$ cat src/rtl/out_display_ctrl_pkg.sv
`default_nettype none
// ----------------------------------------------------------------------------
// Module : out_display_ctrl_pkg
// Brief  : Shared constants and types for the OUT-port display controller:
//          channel count, blank segment pattern, hex segment codes.
// Rev    : 1.0  initial release
// ----------------------------------------------------------------------------
package out_display_ctrl_pkg;

  localparam int NUM_CHAN = 8;

  typedef logic [15:0] chan_word_t;

  // All segments and decimal point dark (outputs are active-low)
  localparam logic [7:0] SEG_OFF = 8'hFF;

  // Active-low {g,f,e,d,c,b,a} codes for hex digits 0..F (dp handled separately)
  localparam logic [6:0] SEG7_0 = 7'h40;
  localparam logic [6:0] SEG7_1 = 7'h79;
  localparam logic [6:0] SEG7_2 = 7'h24;
  localparam logic [6:0] SEG7_3 = 7'h30;
  localparam logic [6:0] SEG7_4 = 7'h19;
  localparam logic [6:0] SEG7_5 = 7'h12;
  localparam logic [6:0] SEG7_6 = 7'h02;
  localparam logic [6:0] SEG7_7 = 7'h78;
  localparam logic [6:0] SEG7_8 = 7'h00;
  localparam logic [6:0] SEG7_9 = 7'h10;
  localparam logic [6:0] SEG7_A = 7'h08;
  localparam logic [6:0] SEG7_B = 7'h03;
  localparam logic [6:0] SEG7_C = 7'h46;
  localparam logic [6:0] SEG7_D = 7'h21;
  localparam logic [6:0] SEG7_E = 7'h06;
  localparam logic [6:0] SEG7_F = 7'h0E;

endpackage
`default_nettype wire

$ cat src/rtl/out_display_ctrl_seg7_decode.sv
`default_nettype none
// ----------------------------------------------------------------------------
// Module : seg7_decode
// Brief  : Combinational hex nibble to active-low 7-segment {g..a} decoder.
// Rev    : 1.0  initial release
// ----------------------------------------------------------------------------
module seg7_decode
  import out_display_ctrl_pkg::*;
(
  input  logic [3:0] nibble,
  output logic [6:0] segs
);

  // Map each hex value onto its segment pattern
  always_comb begin
    segs = SEG7_0;
    case (nibble)
      4'h0: segs = SEG7_0;
      4'h1: segs = SEG7_1;
      4'h2: segs = SEG7_2;
      4'h3: segs = SEG7_3;
      4'h4: segs = SEG7_4;
      4'h5: segs = SEG7_5;
      4'h6: segs = SEG7_6;
      4'h7: segs = SEG7_7;
      4'h8: segs = SEG7_8;
      4'h9: segs = SEG7_9;
      4'hA: segs = SEG7_A;
      4'hB: segs = SEG7_B;
      4'hC: segs = SEG7_C;
      4'hD: segs = SEG7_D;
      4'hE: segs = SEG7_E;
      4'hF: segs = SEG7_F;
      default: segs = SEG7_0;
    endcase
  end

endmodule
`default_nettype wire

$ cat src/rtl/out_display_ctrl.sv
`default_nettype none
// ----------------------------------------------------------------------------
// Module : out_display_ctrl
// Brief  : Captures processor OUT results into an 8-channel bank and scans
//          two channels of the selected page onto an 8-digit 7-seg display.
//          Also keeps sticky per-channel written LEDs and an OUT counter.
// Rev    : 1.0  initial release
// ----------------------------------------------------------------------------
module out_display_ctrl
  import out_display_ctrl_pkg::*;
#(
  parameter int SCAN_DIV = 16384,
  parameter int CNT_W    = 8
) (
  input  logic             clock,
  input  logic             reset,
  input  logic [15:0]      outval1,
  input  logic [15:0]      outval2,
  input  logic [2:0]       outsel,
  input  logic             outdisplay,
  input  logic [1:0]       page_sel,
  output logic [7:0]       seg,
  output logic [7:0]       an,
  output logic [7:0]       led,
  output logic [CNT_W-1:0] out_count
);

  localparam int SCAN_W = (SCAN_DIV > 2) ? $clog2(SCAN_DIV) : 1;
  localparam logic [SCAN_W-1:0] SCAN_LAST = SCAN_W'(SCAN_DIV - 1);

  chan_word_t        chan [NUM_CHAN];
  logic [SCAN_W-1:0] scan_cnt;
  logic [2:0]        digit;
  logic [1:0]        page_q;

  chan_word_t        shown_word;
  logic [3:0]        shown_nibble;
  logic [6:0]        shown_segs;
  logic              dp_n;

  // outval2 is reserved on this port; fold it so it is visibly consumed
  logic unused_outval2;
  assign unused_outval2 = ^outval2;

  // Capture OUT strobes into the bank, latch written flags, count events
  always_ff @(posedge clock or posedge reset) begin
    if (reset) begin
      for (int i = 0; i < NUM_CHAN; i++) begin
        chan[i] <= '0;
      end
      led       <= '0;
      out_count <= '0;
    end else if (outdisplay) begin
      chan[outsel] <= outval1;
      led[outsel]  <= 1'b1;
      out_count    <= out_count + 1'b1;
    end
  end

  // Digit-slot divider; page only advances at the frame boundary to avoid tearing
  always_ff @(posedge clock or posedge reset) begin
    if (reset) begin
      scan_cnt <= '0;
      digit    <= '0;
      page_q   <= '0;
    end else if (scan_cnt == SCAN_LAST) begin
      scan_cnt <= '0;
      digit    <= digit + 3'd1;
      if (digit == 3'd7) begin
        page_q <= page_sel;
      end
    end else begin
      scan_cnt <= scan_cnt + 1'b1;
    end
  end

  // Upper four digits show the even channel, lower four the odd channel
  always_comb begin
    shown_word   = digit[2] ? chan[{page_q, 1'b0}] : chan[{page_q, 1'b1}];
    shown_nibble = shown_word[3:0];
    case (digit[1:0])
      2'd0: shown_nibble = shown_word[3:0];
      2'd1: shown_nibble = shown_word[7:4];
      2'd2: shown_nibble = shown_word[11:8];
      2'd3: shown_nibble = shown_word[15:12];
      default: shown_nibble = shown_word[3:0];
    endcase
    dp_n = (digit == 3'd4) ? 1'b0 : 1'b1;
  end

  seg7_decode u_seg7_decode (
    .nibble (shown_nibble),
    .segs   (shown_segs)
  );

  // Register display drive; first cycle of each slot blanks anodes against ghosting
  always_ff @(posedge clock or posedge reset) begin
    if (reset) begin
      seg <= SEG_OFF;
      an  <= 8'hFF;
    end else begin
      seg <= {dp_n, shown_segs};
      if (scan_cnt == '0) begin
        an <= 8'hFF;
      end else begin
        an <= ~(8'b1 << digit);
      end
    end
  end

endmodule
`default_nettype wire

$ cat config.mk
export PLATFORM = asap7
export DESIGN_NAME = out_display_ctrl
export DESIGN_NICKNAME = d
export VERILOG_FILES = /design/src/rtl/out_display_ctrl_pkg.sv /design/src/rtl/out_display_ctrl_seg7_decode.sv /design/src/rtl/out_display_ctrl.sv
export SDC_FILE = /design/constraint.sdc
export NUM_CORES = 1
export LEC_CHECK = 0
export ABC_AREA = 1
export BUFFER_PORTS_ARGS = -buffer_cell BUFx2_ASAP7_75t_R
export CELL_PAD_IN_SITES_DETAIL_PLACEMENT = 1
export CELL_PAD_IN_SITES_GLOBAL_PLACEMENT = 1
export CORE_ASPECT_RATIO = 0.6
export CORE_MARGIN = 1
export CORE_UTILIZATION = 35
export CORNER = TC
export CTS_CLUSTER_SIZE = 28
export DETAILED_ROUTE_END_ITERATION = 12
export HOLD_SLACK_MARGIN = 12.0
export PLACE_DENSITY = 0.73
export SLEW_MARGIN = 40
export SYNTH_ARGS = -nofsm -noshare
export SYNTH_HDL_FRONTEND = slang
export SYNTH_SLANG_ARGS = --single-unit
$ cat constraint.sdc
# times in ps, capacitances in fF
create_clock -name clock -period 890 [get_ports clock]
set_input_delay 178 -clock clock [delete_from_list [all_inputs] [get_ports clock]]
set_output_delay 178 -clock clock [all_outputs]
set_load 5 [all_outputs]
Yosys cells after proc, flatten, opt, wreduce, memory -nomap -nowiden. Memories as Yosys holds them, arrays and structs flattened. A register that Yosys moved wholly into a read port is not among the register bits. Cells that the tools add are included.

Register bits after elaboration: 179. Bits in read-only memories: 112. Input bits: 40. Output and inout port bits: 32. Logic and storage cells: 58. Memories: 1.

Add/sub/neg operators: 3. Magnitude comparators: 6. Equality and inequality tests: 6. Shift-type cells: 1. Muxes and demuxes: 16. Bitwise gates (word level): 5. Reductions and logical operators: 5.

Memories: (name not given) (depth 16, width 7, rd ports 1, clocked after memory_dff 1, write ports 0, line out_display_ctrl_seg7_decode.sv:17) `case (nibble)`.

Operators by type and width (count): bitwise mux 128 bit (1); binary-select mux 16 bit (select 3 bit) (2); two-way mux 16 bit (6); demux 16 bit (select 3 bit) (1); case mux 4 bit (4 select lines) (1); adder 14 x 1 -> 14 bit, second input constant (1); == test 14 bit, second input constant (1); logical NOT 14 bit (1); two-way mux 14 bit (1); >= comparator 4 bit, second input constant (3); NOT 3 -> 4 bit (3); adder 8 x 1 -> 8 bit, second input constant (1); two-way mux 8 bit (1); NOT 8 bit (1); OR 8 bit (1); << shifter 1 x 3 -> 8 bit, first input constant (1); == test 3 bit, second input constant (2); == test 2 bit, second input constant (2); < comparator 3 x 4 -> 1 bit, second input constant (1); < comparator 4 x 1 -> 1 bit, second input constant (1); adder 3 x 1 -> 3 bit, second input constant (1); demux 1 bit (select 3 bit) (1); >= comparator 3 x 1 -> 1 bit, second input constant (1); == test 2 x 1 -> 1 bit, second input constant (1); other kinds (4) (6).

Logic depth before layout (Yosys ltp). Gate-level depths: netlist of run 1.

Depth in word-level cells: 6. Depth in mapped cells: 13. Gate-level depth less buffers: 12.

Modules after synthesis. A second synthesis of run 1 with hierarchy kept.

Cell total of the unflattened synthesis: 929. Area, all modules: 139.706 um2.

By module, submodules not included: out_display_ctrl (instances 1, cells an instance 893, area each 135.244 um2, sequential area each 67.855 um2); seg7_decode (instances 1, cells an instance 36, area each 4.461 um2, sequential area each 0.000 um2).

Least setup slack after synthesis of run 1. Ideal clock, no wire load.

Path type: input -> register. From: in outdisplay. To: reg out_count[7]. Setup time: 18.9 ps. Arrival: 327.6 ps. Data required time: 871.1 ps. Setup slack: 543.6 ps. Stages on the path: 8. Buffers on the path: 0. Cell sequence: NAND2x1 NOR2x1 NAND2x1 NOR2x1 NAND2x1 NOR2x1 NAND2x1 XOR2x2.

RTL lines: start: declaration (line out_display_ctrl.sv:20) `input logic outdisplay,`; end signal: assignment (line out_display_ctrl.sv:56) `out_count <= out_count + 1'b1;`; end: declaration (line out_display_ctrl.sv:25) `output logic [CNT_W-1:0] out_count`.

Worst setup path after layout of run 1.
From: reg page_q[1]. To: reg seg[1].

Cells in the longest elaborated chain, start to end: 6. Elaborated cells between the ends (all ways): 10.

RTL lines: start: declaration (line out_display_ctrl.sv:34) `logic [1:0] page_q;`; start signal: assignment (line out_display_ctrl.sv:70) `page_q <= page_sel;`; NOT 3 -> 4 bit (not written as such) (line out_display_ctrl.sv:79) `shown_word = digit[2] ? chan[{page_q, 1'b0}] : chan[{page_q, 1'b1}];`; binary-select mux 16 bit (select 3 bit) (line out_display_ctrl.sv:79); two-way mux 16 bit (not written as such) (2 in a row) (line out_display_ctrl.sv:79); two-way mux 16 bit (*) (line out_display_ctrl.sv:79); case mux 4 bit (4 select lines) (*) (line out_display_ctrl.sv:81) `case (digit[1:0])`; end: declaration (line out_display_ctrl.sv:22) `output logic [7:0] seg,`.

Mark *: on every way between the ends. The rest lies on a longest branch, timed or not. The select of a mux whose other input is x is not followed. A chain may end at the register's enable or synchronous reset.

==> results of run 1 <==
-- sequential cells by signal, indices dropped and copies added (netlist names) --
signal,flops
seg,8
scan_cnt,14
chan,128
out_count,8
digit,3
page_q,2
led,8
an,8
-- synth_stat cells, types with 4 or more instances --
library cell,number
INVx2,9
NOR2x2,11
AOI21x1,71
INVx1,152
OR2x2,10
BUFx2,34
AND3x1,8
AO21x1,104
BUFx12f,5
OR3x1,5
INVx3,4
OAI21x1,70
BUFx6f,10
XOR2x2,19
OA21x2,28
NAND2x1,134
DFFASRHQNx1,179
BUFx3,6
BUFx4f,4
NAND2x2,10
NOR2x1,190
AND2x2,19
-- critical path, stage by stage (launching register included) --
cell         delay (ps)
DFFASRHQNx1          60
BUFx6f               47
INVx5                78
OAI21x1              27
NOR2x1               17
OAI21x1              14
NAND2x1              17
NOR2x1               23
NAND2x2              33
NOR2x1               25
NOR2x1               19
NAND2x1              16
NAND2x2              14
-- per-layer routing --
metal | vias up | track usage (%) | wire (um)
M7 | - | 0 | 0
M4 | 43 | 2.22 | 295
M5 | 0 | 1.34 | 50
M3 | 468 | 13.8 | 1390
M2 | 5662 | 19.7 | 1430
M6 | 0 | 0 | 0
M1 | 3625 | - | -
-- cells by family after synthesis --
| kind of cell | Yosys count | synth area share (%) |
|---|---|---|
| compound gates | 273 | 18.8 |
| xor+xnor | 20 | 2.13 |
| buf+inv | 229 | 9.45 |
| flops | 179 | 45.0 |
| other cells | 1 | 0.0290 |
| simple gates | 400 | 24.6 |
-- layout make-up --
| cell class | instances | area, um2 | area share, % |
|---|---|---|---|
| inverter | 168 | 7.81 | 4.58 |
| multi-input combinational | 693 | 68.7 | 40.2 |
| tie | 179 | 7.83 | 4.59 |
| tap | 148 | 4.32 | 2.53 |
| sequential | 179 | 67.9 | 39.7 |
| clock inverter | 13 | 2.04 | 1.20 |
| timing repair buffer | 72 | 6.75 | 3.95 |
| clock buffer | 19 | 5.45 | 3.19 |
-- per-stage QoR --
| stage | utilization (%) | setup slack (ps) | std cells | total power [mW] |
|---|---|---|---|---|
| 2_1_floorplan | - | 5.96 | 1280 | 0.440 |
| 3_3_place_gp | 38.0 | 460 | 1435 | 0.464 |
| 3_5_place_dp | 38.0 | 456 | 1435 | 0.467 |
| 4_1_cts | 39.8 | 457 | 1467 | 0.713 |
| 5_1_grt | 40.1 | 437 | 1471 | 0.733 |
| 6_report | 40.1 | 453 | 1471 | 0.710 |
-- power by group --
part	internal (mW)	switching, mW
clock network	0.137	0.109
registers	0.256	0.0314
logic	0.0763	0.0996
-- worst paths after layout --
kind / start / endpoint / slack [ps] / depth (start not counted)
worst min register to register: scan_cnt[0]$_DFF_PP0_ / scan_cnt[0]$_DFF_PP0_ / 51 / 0
worst max-delay path: page_q[1]$_DFFE_PP0P_ / seg[1]$_DFF_PP1_ / 453 / 12
max in group asynchronous: reset / chan[40]$_DFFE_PP0P_ / 570 / 5
worst max register to register: page_q[1]$_DFFE_PP0P_ / seg[1]$_DFF_PP1_ / 453 / 12
worst min-delay path: scan_cnt[0]$_DFF_PP0_ / scan_cnt[0]$_DFF_PP0_ / 51 / 0
min in group asynchronous: reset / scan_cnt[11]$_DFF_PP0_ / 120 / 2
==> results.md, run 1 <==
- Status: finished, final reports clean
- Sort of element at the start of the critical path: flop
- Total die area: 521 um2
- Routability Congestion: 0.546
- Number of unique standard cell types used by synthesis: 33
- Mean post-synth cell area: 0.137 um2
- Final critical-path required period: 437 ps
- Buffers on Ports: 55
- Async S/R FF share, synth: 100%
- # fillers: 2,607
- Final setup skew: 11.0 ps
- Largest net degree at the start of global routing: 91
- Total leakage power: 117 nW
- Global-route wire length before repair: 4.93 mm
- Number of remaining DRC errors: 0
- H-tree lvl count: 4
- Top library cells by usage in the layout, fill and taps aside: 190 x NOR2x1, 179 x DFFASRHQNx1, 179 x TIEHIx1, 151 x INVx1, 134 x NAND2x1
- Number of clock buffers inserted by TritonCTS: 17
- Register area share after synthesis: 45.0%
- Post-cts sizing count: 0
- Required time of the critical path: 950 ps
- Initial core utilization: 35.4%
- Class of the most critical hold timing path: reg2reg
- Die Height: 18.1 um
- Post-Syn Instances: 1,102
- Worst hold slack after final layout: 50.6 ps
- Post-CTS Hold Fix Bufs: 0
- Post-synth top flop: DFFASRHQNx1
- Pre-antenna DRT Iters: 3
- Wirelength, routed: 3.17 mm
- Power density over cell area: 4160 nW/um2
- Cell area after placement: 162 um2
- DIE WIDTH: 28.8 um
- Setup violators final: 0
- Maximum Capacitance Violations: 0
- DP Wirelength: 2.16 mm
- Total Negative Setup Slacks: 0 ps
- Number of buffers on the longest clock path: 2
- Antenna cell count: 0
- Cell taking the most area after synthesis: DFFASRHQNx1
- Vias: 9,798
- Post-route clock period utilization: 49.1%
- Mean number of vias per cell: 6.66
- Most common cell after layout, fill and taps aside: NOR2x1
- Transition time of the tightest slew-check pin: 194 ps
- Syn Std Cell Area: 151 um2
- Count of nets after finishing: 1,350
- Proportion of netlist area held by the largest area contributor: 45.0%
- Fraction of final layout cells with drive strength greater than 1: 16.9%
- RSZ-0062 raised after global routing: no
- Worst rel slew slack: 39.3%
- Clock tree from TritonCTS: done
- DRC marker count from the first detailed-route iteration: 155
- Max-slew violation total from the final report: 0
- Via count of the first global-routing pass: 9,216
- Hold violation count in the final report: 0
- Highest ir drop seen on vdd: 1.97 mV
- Number of flip-flops and latches in the synthesized netlist: 179
- GR Overflow Total: 0
- # Post-CTS Setup Buffers: 0
- Master cell of the clock root buffer: BUFx8
- CP Data Arrival Time: 496 ps
- Crit path capture type: flop
- GRT Resource Usage Total: 7.53%
- Area contributors post-synth: DFFASRHQNx1 45%, NOR2x1 11%, NAND2x1 7.8%
- Clock Sinks: 179
- Ys Warns: 2
- Maximum clock frequency: 2290 MHz
- Clock latency on the worst-skew pair: 86 ps
- CORE AREA: 426 um2
- Cell row count: 59
- Total non-filler cell area in the finished layout: 171 um2
- Detail-routed net length per standard cell: 2.15 um
- Critical-path maximum fanout: 46
- Number of nets still failing antenna checks after routing: 0
- Class of the most critical setup path: reg2reg
- Clock Pin Slew Worst Setup and Hold Paths: 16 ps
- Area Growth Syn to Fin: 13.2%
- Top-Level Pins: 72
Power figures use the tool's default switching activity.
==> run 2: changes to the inputs <==
- clock period: 890 -> 400 ps (I/O delays scaled with it)
==> results.md, run 2 (synthesis gave the netlist of run 1 again) <==
- Largest registers: chan (128), scan_cnt (14)
- Post-route clock period utilization: 95.2% (+46 points)
- Count of nets after finishing: 1,373 (+1.7%)
- Share of total power in sequential cells: 39.8% (-0.7 points)
- # Post-CTS Setup Buffers: 0 (unchanged)
- Via count of the first global-routing pass: 9,240 (+0.26%)
- GRT Resource Usage Total: 7.75% (+0.21 points)
- Master cell of the clock root buffer: BUFx8
- Placed cell count: 1,462 (+1.9%)
- Wirelength, routed: 3.24 mm (+2.4%)
- Mean number of vias per cell: 6.56 (-1.6%)
- Origin of the critical flop-to-flop path: page_q[0]$_DFFE_PP0P_
- Cell row count: 59 (unchanged)
- Detail-routed net length per standard cell: 2.17 um (+0.79%)
- DIE WIDTH: 28.8 um (unchanged)
- Global-route wire length before repair: 5.04 mm (+2.2%)
- Total Negative Setup Slacks: 0 ps (unchanged)
- Sort of element at the start of the critical path: flop
- Critical-path maximum fanout: 16 (-65%)
- Number of remaining DRC errors: 0 (unchanged)
- Crit path capture type: flop
- Setup violators final: 0 (unchanged)
- Endpoint of the worst-slack reg-to-reg timing path: seg[1]$_DFF_PP1_
- GR Overflow Total: 0 (unchanged)
- Final critical-path required period: 381 ps (-55.9 ps)
- Max-slew violation total from the final report: 0 (unchanged)
- Number of buffers on the longest clock path: 2 (unchanged)
- Register-to-register path setup slack: 19 ps (-434 ps)
- Clock power frac: 35.9% (+1.2 points)
- Class of the most critical setup path: reg2reg
- Largest net degree at the start of global routing: 55 (-40%)
- Clock tree from TritonCTS: done
- CORE AREA: 426 um2 (unchanged)
- H-tree lvl count: 4 (unchanged)
- Largest register by flop count: chan
- Vias: 9,796 (-0.020%)
- Top-Level Pins: 72 (unchanged)
- Highest ir drop seen on vdd: 4.11 mV (+110%)
- Antenna cell count: 0 (unchanged)
- Fraction of final layout cells with drive strength greater than 1: 18.3% (+1.4 points)
- Clock Pin Slew Worst Setup and Hold Paths: 15 ps (about the same)
- Post-cts sizing count: 0 (unchanged)
- Combined flip-flop and latch cell area: 67.9 um2 (unchanged)
- Maximum Capacitance Violations: 0 (unchanged)
- Area Growth Syn to Fin: 14.9%
- Maximum clock frequency: 2630 MHz (+15%)
- # fillers: 2,601 (-0.23%)
- RSZ-0062 raised after global routing: no
- Net switching power: 0.552 mW (+130%)
- Top library cells by usage in the layout, fill and taps aside: 190 x NOR2x1, 179 x DFFASRHQNx1, 179 x TIEHIx1, 151 x INVx1, 134 x NAND2x1
- Number of nets still failing antenna checks after routing: 0 (unchanged)
- Required time of the critical path: 459 ps (-490 ps)
- Post-CTS Hold Fix Bufs: 0 (unchanged)
- Transition time of the tightest slew-check pin: 145 ps (-49.0 ps)
- Area of the multi-input gates: 68.7 um2 (unchanged)
- Class of the most critical hold timing path: in2async
- DRC marker count from the first detailed-route iteration: 146 (-5.8%)
- Initial core utilization: 35.4% (unchanged)
- Total die area: 521 um2 (unchanged)
- Non-filler cells, final: 1,494 (+1.6%)
- Total chip power: 1.61 mW (+130%)
- Portion of total power attributed to combinational logic: 24.3% (-0.5 points)
- Worst rel slew slack: 54.6% (+15 points)
- Clock Sinks: 179 (unchanged)
- Most common cell after layout, fill and taps aside: NOR2x1
- Pre-antenna DRT Iters: 4 (+1)
- Buffers on Ports: 55 (unchanged)
- Routability Congestion: 0.572 (+4.8%)
- Power density over cell area: 9290 nW/um2 (+120%)
- Final setup skew: 10.7 ps (-0.345 ps)
- DP Wirelength: 2.34 mm (+8.5%)
- Worst R2R Path Depth: 12 (unchanged)
- Pre-CTS WS: 27.3 ps (-429 ps)
- Largest register FFs: 128 (unchanged)
- Die Height: 18.1 um (unchanged)
- Net switching fraction of the power: 34.3% (+0.47 points)
- Hold violation count in the final report: 0 (unchanged)
- Total leakage power: 122 nW (+3.7%)
- Status: finished, final reports clean
- CP Data Arrival Time: 440 ps (-56 ps)
- Number of clock buffers inserted by TritonCTS: 17 (unchanged)
- Clock latency on the worst-skew pair: 86 ps (about the same)
- Cell-internal power: 1.06 mW (+130%)
- Worst setup slack after layout: 19.2 ps (-434 ps)
## run 2: changes by cell type in the layout (fill, tap and decap cells not counted)
cell and delta:
BUFx12 -1, CKINVDCx6p67 +2, INVx4 -2, BUFx2 -2, BUFx24 -2, INVx8 +1, BUFx10 +2, BUFx16f -1
INVx5 +2, CKINVDCx8 +1, BUFx3 +20, BUFx6f +6, INVx6 +1, INVx3 -4
## run 2: worst max-delay path, stage by stage, from the launching register on
cell and delay [ps]:
DFFASRHQNx1 75, BUFx3 36, BUFx6f 29, OR2x2 30, AOI21x1 13, OAI21x1 17, NAND2x1 17, NOR2x1 24
NAND2x2 34, NOR2x1 25, NOR2x1 19, NAND2x1 16, NAND2x2 14
## run 2: metal layers
metal	routed length, um	GRT usage, %	share of wire (%)
M3	1430	14.0	44
M6	0	0	0
M4	246	1.75	7.6
M7	0	0	0
M2	1500	20.8	46
M5	66	1.58	2.0
## run 2: area by class of cell
class,instances,share of cell area (%)
repair buffers,95,4.71
well taps,148,2.49
flip-flops and latches,179,39.2
clock inverters,14,1.76
inverters,168,4.52
multi-input cells,693,39.6
tie cells,179,4.52
clock buffers,18,3.18
## run 2: power by group through the flow
stage | Sequential, mW | Combinational [mW] | Clock (mW)
final | 0.641 | 0.391 | 0.577
after global routing | 0.647 | 0.413 | 0.602
after detailed placement | 0.651 | 0.392 | 0
after CTS | 0.642 | 0.393 | 0.587
after global placement | 0.650 | 0.386 | 0
after floorplan | 0.644 | 0.333 | 0
## run 2: worst max path at each step
stage,start,cells past startpoint,to
finish,page_q[0]$_DFFE_PP0P_,12,seg[1]$_DFF_PP1_
global route,page_q[0]$_DFFE_PP0P_,12,seg[1]$_DFF_PP1_
CTS,page_q[0]$_DFFE_PP0P_,12,seg[1]$_DFF_PP1_
detailed placement,page_q[0]$_DFFE_PP0P_,12,seg[1]$_DFF_PP1_
global placement,page_q[0]$_DFFE_PP0P_,12,seg[1]$_DFF_PP1_
floorplan,page_q[0]$_DFFE_PP0P_,13,seg[1]$_DFF_PP1_
## run 2: stage by stage
step	hold slack [ps]	utilization (%)	area, um2
finish	20.9	40.7	173
global route	20.1	40.7	173
CTS	20.8	40.7	173
detailed placement	48.8	38.7	165
global placement	48.4	38.7	165
floorplan	46.7	-	159
==> run 3: changes to the inputs <==
- CELL_PAD_IN_SITES_DETAIL_PLACEMENT: 1 -> not set
- CELL_PAD_IN_SITES_GLOBAL_PLACEMENT: 1 -> not set
- PLACE_DENSITY: 0.73 -> 0.62
- clock period: 400 -> 370 ps (I/O delays scaled with it)
==> results.md, run 3 (synthesis gave the netlist of run 1 again) <==
- Status: finished, final reports clean
- Die Height: 18.1 um (unchanged)
- Fraction of final layout cells with drive strength greater than 1: 20.3% (+2.0 points)
- Transition time of the tightest slew-check pin: 140 ps (-5.39 ps)
- H-tree lvl count: 4 (unchanged)
- Largest register FFs: 128 (unchanged)
- Post-route clock period utilization: 98.6% (+3.4 points)
- Wirelength, routed: 3.11 mm (-3.9%)
- Clock Pin Slew Worst Setup and Hold Paths: 15 ps (about the same)
- CORE AREA: 426 um2 (unchanged)
- GRT Resource Usage Total: 7.42% (-0.33 points)
- Largest registers: chan (128), scan_cnt (14)
- Clock power frac: 35.2% (-0.7 points)
- Setup violators final: 0 (unchanged)
- Class of the most critical hold timing path: in2reg
- DP Wirelength: 2.18 mm (-6.8%)
- Crit path max-delay cell type: DFFASRHQNx1
- Antenna cell count: 0 (unchanged)
- Global-route wire length before repair: 4.83 mm (-4.2%)
- Most common cell after layout, fill and taps aside: NOR2x1
- Chain of cells forming the critical path: BUFx6f > BUFx12f > AOI21x1 > NAND2x1 > INVx1 > OAI21x1 > NAND2x1 > NOR2x1 > NAND2x2 > OAI21x1 > INVx2 > NAND2x1 > NAND2x2
- Worst setup slack after layout: 5.20 ps (-14.0 ps)
- Master cell of the clock root buffer: BUFx8
- Clock latency on the worst-skew pair: 82 ps (-5 ps)
- Highest ir drop seen on vdd: 4.62 mV (+12%)
- Max-slew violation total from the final report: 0 (unchanged)
- Total leakage power: 130 nW (+7.2%)
- Total die area: 521 um2 (unchanged)
- Net switching power: 0.579 mW (+4.9%)
- Required time of the critical path: 430 ps (-30 ps)
- Start point of the worst hold path: outval1[7]
- Maximum Capacitance Violations: 0 (unchanged)
- Origin of the critical flop-to-flop path: page_q[0]$_DFFE_PP0P_
- Worst R2R Path Depth: 13 (+1)
- CP Data Arrival Time: 425 ps (-16 ps)
- Via count of the first global-routing pass: 8,893 (-3.8%)
- Vias: 10,033 (+2.4%)
- Count of nets after finishing: 1,399 (+1.9%)
- Top library cells by usage in the layout, fill and taps aside: 185 x NOR2x1, 179 x DFFASRHQNx1, 179 x TIEHIx1, 151 x INVx1, 134 x NAND2x1
- Total chip power: 1.73 mW (+7.7%)
- Pre-CTS WS: 2.20 ps (-25.1 ps)
- Final setup skew: 7.51 ps (-3.15 ps)
- Maximum clock frequency: 2740 MHz (+4.4%)
- Worst hold path stage count: 2
- Non-filler cells, final: 1,520 (+1.7%)
- Clock Sinks: 179 (unchanged)
- DRC marker count from the first detailed-route iteration: 261 (+79%)
- Register-to-register path setup slack: 5 ps (-14 ps)
- Most repeated library cell on the critical path: NAND2x1
- RSZ-0062 raised after global routing: no
- Crit path capture type: flop
- # fillers: 2,096 (-19%)
- Worst min-delay path endpoint: chan[23]$_DFFE_PP0P_
- Worst rel slew slack: 56.3% (+1.7 points)
- Area of the multi-input gates: 69.0 um2 (+0.45%)
- Share of total power in sequential cells: 40.1% (+0.3 points)
- Area Growth Syn to Fin: 16.4%
- Pre-antenna DRT Iters: 4 (unchanged)
- Hold violation count in the final report: 0 (unchanged)
- Clock tree from TritonCTS: done
- Number of buffers on the longest clock path: 2 (unchanged)
- Portion of total power attributed to combinational logic: 24.7% (+0.4 points)
- Cell-internal power: 1.15 mW (+9.1%)
- Total Negative Setup Slacks: 0 ps (unchanged)
- Net switching fraction of the power: 33.4% (-0.88 points)
- Sort of element at the start of the critical path: flop
- Placed cell count: 1,470 (+0.55%)
- Class of the most critical setup path: reg2reg
- Number of nets still failing antenna checks after routing: 0 (unchanged)
- Largest stage delay on the critical path: 60 ps (-16 ps)
- GR Overflow Total: 0 (unchanged)
- Detail-routed net length per standard cell: 2.05 um (-5.5%)
- Final critical-path required period: 365 ps (-16.0 ps)
- Number of remaining DRC errors: 0 (unchanged)
- Combined flip-flop and latch cell area: 67.9 um2 (unchanged)
- Largest net degree at the start of global routing: 66 (+20%)
- Largest register by flop count: chan
- Top-Level Pins: 72 (unchanged)
- Number of clock buffers inserted by TritonCTS: 17 (unchanged)
- Routability Congestion: 0.560 (-2.2%)
- Endpoint of the worst-slack reg-to-reg timing path: seg[0]$_DFF_PP1_
- DIE WIDTH: 28.8 um (unchanged)
- Initial core utilization: 35.4% (unchanged)
- Final Util: 41.2% (+0.55 points)
- Mean number of vias per cell: 6.60 (+0.67%)
- Buffers on Ports: 55 (unchanged)
- Critical-path maximum fanout: 42 (+26)
- Cell row count: 59 (unchanged)
- Power density over cell area: 9870 nW/um2 (+6.2%)
-- run 3: cell types whose count changed in the layout (fill, tap and decap cells not counted), moves of 2 or more --
cell,delta
BUFx3,+13
BUFx6f,+8
NOR2x1,-5
NOR2x2,+5
BUFx12f,+4
BUFx2,+3
CKINVDCx5p33,-3
INVx4,+3
CKINVDCx6p67,-2
INVx6,-2
-- run 3: worst max-delay path by stage --
stage | slack (ps) | cells after the start | from | end
after global routing | 2 | 13 | page_q[0]$_DFFE_PP0P_ | seg[0]$_DFF_PP1_
final | 5 | 13 | page_q[0]$_DFFE_PP0P_ | seg[0]$_DFF_PP1_
after global placement | 4 | 11 | page_q[0]$_DFFE_PP0P_ | seg[1]$_DFF_PP1_
after floorplan | 45 | 13 | page_q[0]$_DFFE_PP0P_ | seg[1]$_DFF_PP1_
after CTS | 0.2 | 10 | page_q[0]$_DFFE_PP0P_ | seg[0]$_DFF_PP1_
after detailed placement | 2 | 11 | page_q[0]$_DFFE_PP0P_ | seg[1]$_DFF_PP1_
-- run 3: per-layer routing --
metal	GRT usage, %	vias to the layer above	wire [um]
M1	-	3723	-
M2	20.3	5735	1420
M3	12.7	526	1320
M4	2.26	49	328
M5	1.37	0	54
M6	0	0	0
M7	0	-	0
-- run 3: timing repair --
action	4_1_cts	5_1_grt
setup endpoints to repair	0	7
setup buffers	0	17
hold buffers	1	0
resized for setup	0	16
endpoints found under the hold margin	6	0
-- run 3: worst max-delay path, delay by kind of cell, from the launching register on --
family	cells	cell delay [ps]
AND/OR/NAND/NOR	6	104
buffers and inverters	4	80
flip-flops	1	60
AO/OA/AOI/OAI	3	62
-- run 3: area by class of cell --
cell class | count | share of cell area [%]
repair buffers | 121 | 6.54
flip-flops and latches | 179 | 38.7
clock buffers | 21 | 3.32
tie cells | 179 | 4.46
clock inverters | 11 | 0.764
inverters | 168 | 4.51
multi-input cells | 693 | 39.3
well taps | 148 | 2.46
-- run 3: metrics by stage --
step / instance area [um2] / hold WS [ps]
2_1_floorplan: 159 / 46.7
3_3_place_gp: 166 / 48.4
3_5_place_dp: 166 / 48.7
4_1_cts: 173 / 18.9
5_1_grt: 176 / 17.7
6_report: 176 / 20.0
-- run 3: power groups by stage --
stage / logic (mW) / registers (mW) / clock network (mW)
after floorplan: 0.360 / 0.696 / 0
after global placement: 0.421 / 0.703 / 0
after detailed placement: 0.424 / 0.703 / 0
after CTS: 0.426 / 0.694 / 0.616
after global routing: 0.452 / 0.701 / 0.637
final: 0.428 / 0.694 / 0.610
